## src/rtl/audio_pkg.sv

```systemverilog
// Shared audio types: sample width, sample type and the filter FSM states.
package audio_pkg;

  localparam int AUDIO_W = 24;

  typedef logic signed [AUDIO_W-1:0] sample_t;

  typedef enum logic {
    FILL = 1'b0,
    RUN  = 1'b1
  } filt_state_t;

endpackage

```

## src/rtl/filter_fifo.sv

```systemverilog
// N-entry circular history buffer.
// The entry at the write pointer is the oldest sample and is read before it is overwritten.
module filter_fifo #(
  parameter int DATA_W = 24,
  parameter int LOG2N  = 3
) (
  input  logic                     clk,
  input  logic                     reset,
  input  logic                     clear,
  input  logic                     wr_en,
  input  logic signed [DATA_W-1:0] wr_data,
  output logic signed [DATA_W-1:0] oldest
);

  localparam int N = 2 ** LOG2N;

  logic signed [DATA_W-1:0] mem [N];
  logic [LOG2N-1:0]         ptr_q, ptr_d;

  // NOTE: the storage array has no reset, so it can map onto block RAM.
  // Stale contents after reset or flush are masked by the FILL state in the parent.
  always_ff @(posedge clk) begin
    if (wr_en) mem[ptr_q] <= wr_data;
  end

  always_comb begin
    ptr_d = ptr_q;
    if (clear)      ptr_d = '0;
    else if (wr_en) ptr_d = ptr_q + LOG2N'(1);
  end

  always_ff @(posedge clk or negedge reset) begin
    if (!reset) ptr_q <= '0;
    else        ptr_q <= ptr_d;
  end

  // The read returns the pre-write value, so an overwrite in the same cycle still sees x[n-N].
  assign oldest = mem[ptr_q];

endmodule

```

## src/rtl/noise_filter.sv

```systemverilog
// N-tap boxcar moving-average filter for one audio channel.
// It advances one sample per en strobe, and its registered output holds between strobes.
module noise_filter
  import audio_pkg::*;
#(
  parameter int DATA_W = AUDIO_W,
  parameter int LOG2N  = 3
) (
  input  logic                     clk,
  input  logic                     reset,
  input  logic                     en,
  input  logic                     flush,
  input  logic signed [DATA_W-1:0] data_in,
  output logic signed [DATA_W-1:0] data_out,
  output logic                     out_valid,
  output logic                     primed
);

  localparam int               ACC_W     = DATA_W + LOG2N;
  localparam logic [LOG2N-1:0] FILL_LAST = LOG2N'((2 ** LOG2N) - 1);

  filt_state_t              state_q, state_d;
  logic [LOG2N-1:0]         fill_q, fill_d;
  logic signed [ACC_W-1:0]  acc_q, acc_d;
  logic signed [DATA_W-1:0] dout_q, dout_d;
  logic                     valid_q, valid_d;

  logic signed [DATA_W-1:0] oldest_raw, oldest;
  logic signed [ACC_W-1:0]  in_ext, old_ext, acc_next;
  logic                     wr_en;

  // A flush in the same cycle discards the incoming sample.
  assign wr_en = en & ~flush;

  filter_fifo #(
    .DATA_W (DATA_W),
    .LOG2N  (LOG2N)
  ) u_fifo (
    .clk     (clk),
    .reset   (reset),
    .clear   (flush),
    .wr_en   (wr_en),
    .wr_data (data_in),
    .oldest  (oldest_raw)
  );

  // While filling, the window is treated as zero-padded, whatever the RAM holds.
  assign oldest   = (state_q == RUN) ? oldest_raw : '0;
  assign in_ext   = ACC_W'(data_in);
  assign old_ext  = ACC_W'(oldest);
  assign acc_next = acc_q + in_ext - old_ext;

  // NOTE: combinational logic uses blocking assignments. Every output gets a default
  // first, so no path leaves a value unassigned and no latch is inferred.
  always_comb begin
    state_d = state_q;
    fill_d  = fill_q;
    acc_d   = acc_q;
    dout_d  = dout_q;
    valid_d = 1'b0;
    if (flush) begin
      state_d = FILL;
      fill_d  = '0;
      acc_d   = '0;
      dout_d  = '0;
    end else if (en) begin
      acc_d   = acc_next;
      dout_d  = DATA_W'(acc_next >>> LOG2N);
      valid_d = 1'b1;
      if (state_q == FILL) begin
        fill_d = fill_q + LOG2N'(1);
        if (fill_q == FILL_LAST) state_d = RUN;
      end
    end
  end

  always_ff @(posedge clk or negedge reset) begin
    if (!reset) begin
      state_q <= FILL;
      fill_q  <= '0;
      acc_q   <= '0;
      dout_q  <= '0;
      valid_q <= 1'b0;
    end else begin
      state_q <= state_d;
      fill_q  <= fill_d;
      acc_q   <= acc_d;
      dout_q  <= dout_d;
      valid_q <= valid_d;
    end
  end

  assign data_out  = dout_q;
  assign out_valid = valid_q;
  assign primed    = (state_q == RUN);

endmodule

```

## config.mk

```make
export PLATFORM = ihp-sg13g2
export DESIGN_NAME = noise_filter
export DESIGN_NICKNAME = d
export VERILOG_FILES = /design/src/rtl/audio_pkg.sv /design/src/rtl/filter_fifo.sv /design/src/rtl/noise_filter.sv
export SDC_FILE = /design/constraint.sdc
export NUM_CORES = 1
export LEC_CHECK = 0
export BUFFER_PORTS_ARGS = -buffer_cell sg13g2_buf_4
export CAP_MARGIN = 0
export CORE_ASPECT_RATIO = 0.5
export CORE_MARGIN = 25
export CORE_UTILIZATION = 67
export CTS_CLUSTER_SIZE = 8
export DETAILED_ROUTE_END_ITERATION = 16
export GPL_ROUTABILITY_DRIVEN = 1
export HOLD_SLACK_MARGIN = 0.1
export PLACE_DENSITY = 0.88
export SLEW_MARGIN = 25
export SYNTH_ARGS = -nofsm -noshare
export SYNTH_HDL_FRONTEND = slang
export SYNTH_SLANG_ARGS = --single-unit
```

## constraint.sdc

```tcl
create_clock -name clk -period 6 [get_ports clk]
set_clock_uncertainty 0.1 [all_clocks]
set_input_delay 0 -clock clk [delete_from_list [all_inputs] [get_ports clk]]
set_output_delay 0 -clock clk [all_outputs]
set_load 0.005 [all_outputs]
```

==> results of run 1 <==
## placed cells by master (no fill, tap or decap), types with 3 or more instances in the layout
cell           instances
or2_1                 13
xnor2_1               63
inv_1                 35
a21oi_1               66
nor2_1               110
dlygate4sd3_1         27
buf_8                  9
a22oi_1               23
buf_16                33
a221oi_1              16
nor4_1                 6
dfrbpq_1             227
nor3_1                23
nand2_1               95
or3_1                  4
nand4_1                9
nand2b_1              19
buf_4                 53
mux4_1                28
mux2_1               238
and3_1                11
nand3_1               31
inv_2                  3
a21o_1                18
and2_1                29
tiehi                192
nor2b_1               34
buf_1                110
o21ai_1               78
nand3b_1               8
xor2_1                25
## critical path, stage by stage (launching register included)
cell	delay, ps
dfrbpq_1	190
buf_1	180
buf_1	200
buf_1	200
buf_1	220
mux2_1	200
mux4_1	240
o21ai_1	110
a21o_1	190
a21oi_1	140
o21ai_1	130
and3_1	150
a22oi_1	130
a21oi_2	160
nor3_1	90
nor4_2	240
o21ai_1	190
o21ai_1	290
nand4_1	210
nor2b_1	110
a221oi_1	170
mux2_1	200
mux2_1	130
## sequential cells by signal, indices dropped and copies added (netlist names)
name / count
acc_q: 26
out_valid: 1
u_fifo.mem: 192
primed: 1
data_out: 1
fill_q: 3
u_fifo.ptr_q: 3
## metrics by stage
stage,power [mW],util
CTS,5.33,0.796
global route,5.56,0.796
finish,5.36,0.796
global placement,3.85,0.736
detailed placement,3.93,0.736
floorplan,3.61,-
## cell usage after synthesis, types with 3 or more instances
cell type,instances,share of area
or2_1,13,0.0048
or3_1,4,0.0021
a21oi_1,66,0.024
nor2_1,110,0.032
inv_1,35,0.0077
a221oi_1,16,0.0094
inv_2,3,0.00088
mux2_1,238,0.17
nor3_1,23,0.0084
nand3b_1,8,0.0041
a22oi_1,23,0.010
a21o_1,18,0.0092
nand4_1,9,0.0040
xnor2_1,63,0.037
buf_1,115,0.034
and2_1,29,0.011
nand2b_1,19,0.0070
buf_2,13,0.0048
xor2_1,25,0.015
mux4_1,28,0.043
and3_1,11,0.0056
nor2b_1,34,0.012
o21ai_1,78,0.029
nand3_1,31,0.011
buf_8,8,0.0076
dfrbpq_1,227,0.45
nor4_1,6,0.0026
buf_4,6,0.0035
nand2_1,95,0.028
## what timing repair did
action	4_1_cts	5_1_grt
hold buffers	27	0
endpoints found under the hold margin	226	0
setup buffers	0	0
## power breakdown
group          switching [mW]  total [mW]  internal [mW]
registers               0.161        2.62           2.46
logic                   0.702        1.37          0.664
clock network           0.462        1.37          0.907
## worst min-delay path by stage
| stage | slack, ps | to | start |
|---|---|---|---|
| 2_1_floorplan | -3 | acc_q[0] | reset |
| 4_1_cts | 110 | fill_q[1] | flush |
| 6_report | 150 | u_fifo.mem[3][3] | data_in[3] |
| 3_3_place_gp | 60 | fill_q[1] | flush |
| 5_1_grt | 130 | fill_q[1] | flush |
| 3_5_place_dp | 70 | acc_q[12] | flush |
## area by class of cell
type                            count  area (sq um)  share of cell area
Timing Repair Buffer              190          2010              0.0703
Multi-Input combinational cell    957         12100               0.424
Clock buffer                       42          1710              0.0598
Tie cell                          192          1390              0.0488
Inverter                           38           212             0.00743
Sequential cell                   227         11100               0.389
## cell families (layout without fill, tap and decap cells)
family,count (synthesis),count (layout),synth area share
AO/OA/AOI/OAI,203,203,0.0827
flip-flops,227,227,0.450
multiplexers,266,266,0.218
other,1,192,0.000293
XOR/XNOR,88,88,0.0516
buffers and inverters,181,270,0.0601
AND/OR/NAND/NOR,400,400,0.138
## per-layer routing
| layer | vias up | GRT usage |
|---|---|---|
| Metal1 | 5267 | - |
| Metal2 | 5262 | 0.289 |
| Metal3 | 531 | 0.167 |
| Metal4 | 9 | 0.00612 |
| Metal5 | - | 0 |
==> qor.csv, run 1 <==
stage;metric;value;unit
sta;slew_violations;0;
floorplanning;tapCellCount;0;
hold_path;holdCritPathClass;in2reg;
grt;grt_overflow;0;
floorplanning;core_area;0.0359;sq mm
floorplanning;die_x;322;um
sta;rsz0062_at_grt;false;
grt;grt_pass1_vias;10900;
yosys;synth.cell_area;0.0247;sq mm
grt;grt_max_degree;9;
placed_design;place_congestion;0.483;
sta;tightest_slew;1040;ps
route;finalWirelength;51100;um
placed_design;io_buffers;53;
setup_path;crit_required;6080;ps
yosys;yosysSeqAreaShare;0.450;
cells_and_area;synthToLayoutAreaGrowth;15.5;%
cts;cts_sinks;227;
route;wl_per_cell;31.0;um
floorplanning;die-area;0.0598;sq mm
route;wl_metal4;2940;um
route;firstDrtPassIters;5;
cts;ctsHtreeMaxLevel;3;
setup_path;regToRegSetupSlack;1680;ps
power;vdd_drop_max;0.00426;V
cells_and_area;nFillCells;1285;
route;avgViaCountPerCell;6.72;
yosys;syn_inst;1366;
cells_and_area;drive_above_1_share;0.0644;
cts;clock_path_buffers;3;
placed_design;dp_hpwl;37300;um
cts;numCtsBuffers;38;
sta;finalCritPeriodShare;0.721;
route;num_vias;11100;
yosys;ys_ff_latch;227;
cts;insertion_delay;290;ps
route;wl_metal3;21500;um
cells_and_area;fin_nets;1672;
floorplanning;io_pins;54;
yosys;ys_warn_count;1;
placed_design;pre_cts_ws;1830;ps
setup_path;crit_start;u_fifo.ptr_q[1];
cells_and_area;design_area;0.0286;sq mm
sta;maxSlewHeadroom;0.586;
yosys;syn_avg_cell_area;18.1;sq um
cells_and_area;finalNonFillerCells;1646;
setup_path;regToRegStartpoint;u_fifo.ptr_q[1];
grt;antenna_found_initial;0;
sta;clock.fmax;231;MHz
power;p_leak;680;nW
cts;cts_root_buffer;buf_8;
setup_path;path_max_fanout;8;
grt;grtUsageTotal;0.112;
route;top_layer;Metal5;
placed_design;dp.cells;1577;
grt;grt_first_pass_wirelength;79200;um
sta;worst_slack;1680;ps
cells_and_area;n_antenna_cell;0;
setup_path;r2r_end;data_out[23];
cts;clkTransAtPathRegs;30;ps
setup_path;cp-end-kind;flop;
sta;finalHoldViolCount;0;
status;outcome;finished, final reports clean;
route;wl_metal2;26600;um
hold_path;whs_path_depth;4;
sta;drv_fanout;0;
sta;setup_viol;0;
floorplanning;row_count;35;
setup_path;cp.arrival;4400;ps
setup_path;rr_worst_depth;22;
route;antenna_left;0;
floorplanning;die_h;186;um
floorplanning;floorplan.initialDensity;0.690;
route;drtIter0Drc;717;
setup_path;worstSetupPathType;reg2reg;
flow_run;maxCapViolCount;0;
sta;period_minus_slack;4320;ps
cts;cts_tree;built;
setup_path;startpoint_type;flop;
power;power.density;188;mW/mm^2
yosys;synth_flop_cell;dfrbpq_1;
sta;whs;152;ps
sta;setup_tns;0;ps
route;drc;0;
placed_design;dpl_cell_area;0.0264;sq mm
setup_path;crit_end;data_out[23];
yosys;synthDistinctLibCells;38;
cts;cts_resized;0;
No activity file was read; power rests on OpenSTA's default activity.
==> run 2: changes to the inputs <==
--- a/config.mk
+++ b/config.mk
@@ -5,16 +5,17 @@
 export SDC_FILE = /design/constraint.sdc
 export NUM_CORES = 1
 export LEC_CHECK = 0
+export ABC_AREA = 1
 export BUFFER_PORTS_ARGS = -buffer_cell sg13g2_buf_4
 export CAP_MARGIN = 0
 export CORE_ASPECT_RATIO = 0.5
 export CORE_MARGIN = 25
-export CORE_UTILIZATION = 67
+export CORE_UTILIZATION = 61
 export CTS_CLUSTER_SIZE = 8
 export DETAILED_ROUTE_END_ITERATION = 16
 export GPL_ROUTABILITY_DRIVEN = 1
 export HOLD_SLACK_MARGIN = 0.1
-export PLACE_DENSITY = 0.88
+export PLACE_DENSITY = 0.82
 export SLEW_MARGIN = 25
 export SYNTH_ARGS = -nofsm -noshare
 export SYNTH_HDL_FRONTEND = slang
==> constraint.sdc (replaced) <==
create_clock -name clk -period 4.1 [get_ports clk]
set_clock_uncertainty 0.1 [all_clocks]
set_input_delay 0 -clock clk [delete_from_list [all_inputs] [get_ports clk]]
set_output_delay 0 -clock clk [all_outputs]
set_load 0.005 [all_outputs]
==> qor.csv, run 2 <==
stage;metric;value;unit
grt;grt_overflow;0;
floorplanning;row_count;34;
grt;antenna_found_initial;0;
power;p_switching;1.77;mW
cells_and_area;drive_above_1_share;0.0830;
setup_path;cp.arrival;3690;ps
placed_design;pre_cts_ws;482;ps
cts;cts_root_buffer;buf_8;
route;wl_per_cell;25.9;um
hold_path;holdCritPathClass;in2reg;
route;wl_metal4;2230;um
cells_and_area;largest_register_ffs;192;
route;drc;0;
placed_design;dp.cells;1628;
yosys;synthTopCellsByArea;dfrbpq_1 53%, o21ai_1 8.4%, nand2_1 8.3%;
sta;finalCritPeriodShare;0.884;
cells_and_area;design_area;0.0253;sq mm
sta;slew_violations;0;
grt;grtUsageTotal;0.101;
cells_and_area;layout_common_cells;239 x nand2_1, 227 x dfrbpq_1, 195 x o21ai_1;
power;intPower;5.74;mW
sta;finalHoldViolCount;0;
cts;numCtsBuffers;38;
floorplanning;die-area;0.0565;sq mm
setup_path;cp-end-kind;flop;
grt;grt_pass1_vias;10400;
sta;drv_fanout;0;
setup_path;crit_required;4160;ps
floorplanning;io_pins;54;
grt;grt_max_degree;9;
cells_and_area;nFillCells;1477;
sta;setup_tns;0;ps
placed_design;dp_hpwl;33700;um
yosys;ys_warn_count;1;
floorplanning;die_h;181;um
route;finalWirelength;44000;um
sta;setup_viol;0;
floorplanning;die_x;312;um
yosys;syn_inst;1365;
yosys;synth_flop_cell;dfrbpq_1;
route;drtIter0Drc;684;
cts;cts_sinks;227;
setup_path;startpoint_type;flop;
setup_path;path_max_fanout;7;
cts;insertion_delay;290;ps
hold_path;hp-start;flush;
cells_and_area;post-route-util;0.752;
placed_design;place_congestion;0.479;
hold_path;whs_path_depth;3;
route;firstDrtPassIters;5;
sta;tightest_slew;423;ps
yosys;synth_top_area_cell;dfrbpq_1;
cells_and_area;n_antenna_cell;0;
power;seqPwrFrac;0.555;
status;outcome;finished, final reports clean;
route;num_vias;10400;
cells_and_area;finalNonFillerCells;1698;
cts;ctsHtreeMaxLevel;3;
placed_design;dpl_cell_area;0.0231;sq mm
yosys;synth.cell_area;0.0210;sq mm
hold_path;min_to;fill_q[1];
route;avgViaCountPerCell;6.15;
route;wl_metal3;19000;um
setup_path;slowest_delay;220;ps
cts;clock_path_buffers;3;
cts;cts_resized;0;
power;vdd_drop_max;0.00428;V
setup_path;crit_buf_inv;4;
sta;maxSlewHeadroom;0.831;
floorplanning;floorplan.initialDensity;0.623;
setup_path;rr_worst_depth;39;
yosys;synth_top_cells_by_count;239 x nand2_1, 227 x dfrbpq_1, 195 x o21ai_1;
power;p_clk_frac;0.265;
floorplanning;core_area;0.0336;sq mm
power;pwr-share-comb;0.179;
yosys;ys_ff_latch;227;
placed_design;io_buffers;53;
power;power.density;297;mW/mm^2
cts;clkTransAtPathRegs;30;ps
yosys;synth_most_common_cell;nand2_1;
setup_path;worstSetupPathType;reg2reg;
grt;grt_first_pass_wirelength;70300;um
yosys;synth_top_area_share;0.531;
sta;period_minus_slack;3630;ps
yosys;syn_avg_cell_area;15.4;sq um
power;p_leak;686;nW
cells_and_area;fin_nets;1724;
cells_and_area;synthToLayoutAreaGrowth;20.7;%
yosys;synthDistinctLibCells;31;
flow_run;maxCapViolCount;0;
setup_path;crit_top_cell;nand2_2;
floorplanning;tapCellCount;0;
sta;rsz0062_at_grt;false;
setup_path;regToRegSetupSlack;470;ps
sta;worst_slack;474;ps
cells_and_area;top_regs;u_fifo.mem x192, acc_q x26;
route;wl_metal2;22700;um
sta;clock.fmax;276;MHz
yosys;yosysSeqAreaShare;0.531;
setup_path;regToRegStartpoint;u_fifo.ptr_q[2];
setup_path;r2r_end;data_out[23];
cells_and_area;top_register;u_fifo.mem;
cells_and_area;layout.cells.most_common;nand2_1;
setup_path;crit_family;simple AND/OR/NAND/NOR gates;
setup_path;slowest_stage;dfrbpq_1;
cts;cts_tree;built;
route;antenna_left;0;
power;p_sw_frac;0.235;
-- run 2: repair_timing --
action,in CTS,in global routing
setup buffers,0,1
endpoints found under the hold margin,228,0
setup endpoints to repair,0,2
hold buffers,27,0
-- run 2: final cells by class --
type | count | area [sq um] | area share
flip-flops and latches | 227 | 11100 | 0.440
multi-input cells | 950 | 8490 | 0.336
repair buffers | 197 | 2070 | 0.0817
clock buffers | 42 | 1710 | 0.0676
tie cells | 192 | 1390 | 0.0551
inverters | 90 | 510 | 0.0202
-- run 2: layer usage --
metal | track usage | share of wire | vias up
Metal1 | - | - | 5251
Metal3 | 0.159 | 0.43 | 366
Metal2 | 0.255 | 0.52 | 4811
Metal5 | 0 | 0.0013 | -
Metal4 | 0.000301 | 0.051 | 7
-- run 2: power by group through the flow --
| stage | registers (mW) | clock network, mW | logic, mW |
|---|---|---|---|
| after global routing | 4.21 | 2.09 | 1.51 |
| after floorplan | 4.07 | 0 | 0.965 |
| after detailed placement | 4.18 | 0 | 1.29 |
| after global placement | 4.17 | 0 | 1.22 |
| after CTS | 4.16 | 2.00 | 1.32 |
| final | 4.17 | 1.99 | 1.35 |
-- run 2: logic make-up (layout without fill, tap and decap cells) --
family	Yosys count	count (layout)	synth area share
simple gates	516	516	0.201
compound gates	404	404	0.183
flops	227	227	0.531
buf+inv	187	329	0.0637
xor+xnor	30	30	0.0208
other cells	1	192	0.000346
-- run 2: how the worst max path moves through the flow --
stage	slack, ps	start	depth (start not counted)	to
3_3_place_gp	680	u_fifo.ptr_q[2]	38	data_out[23]
5_1_grt	60	u_fifo.ptr_q[2]	39	data_out[23]
3_5_place_dp	480	u_fifo.ptr_q[2]	38	data_out[23]
6_report	470	u_fifo.ptr_q[2]	39	data_out[23]
4_1_cts	450	u_fifo.ptr_q[2]	38	data_out[23]
2_1_floorplan	1330	u_fifo.ptr_q[1]	38	data_out[23]
-- run 2: per-stage QoR --
| stage | power [mW] | hold WS (ps) |
|---|---|---|
| detailed placement | 5.47 | 53.7 |
| finish | 7.51 | 142 |
| CTS | 7.48 | 118 |
| global route | 7.80 | 121 |
| global placement | 5.39 | 53.9 |
| floorplan | 5.03 | -41.3 |
-- run 2: tightest hold or removal path, stage by stage --
cell	delay [ps]
dlygate4sd3_1	350
buf_4	100
nor3_1	40
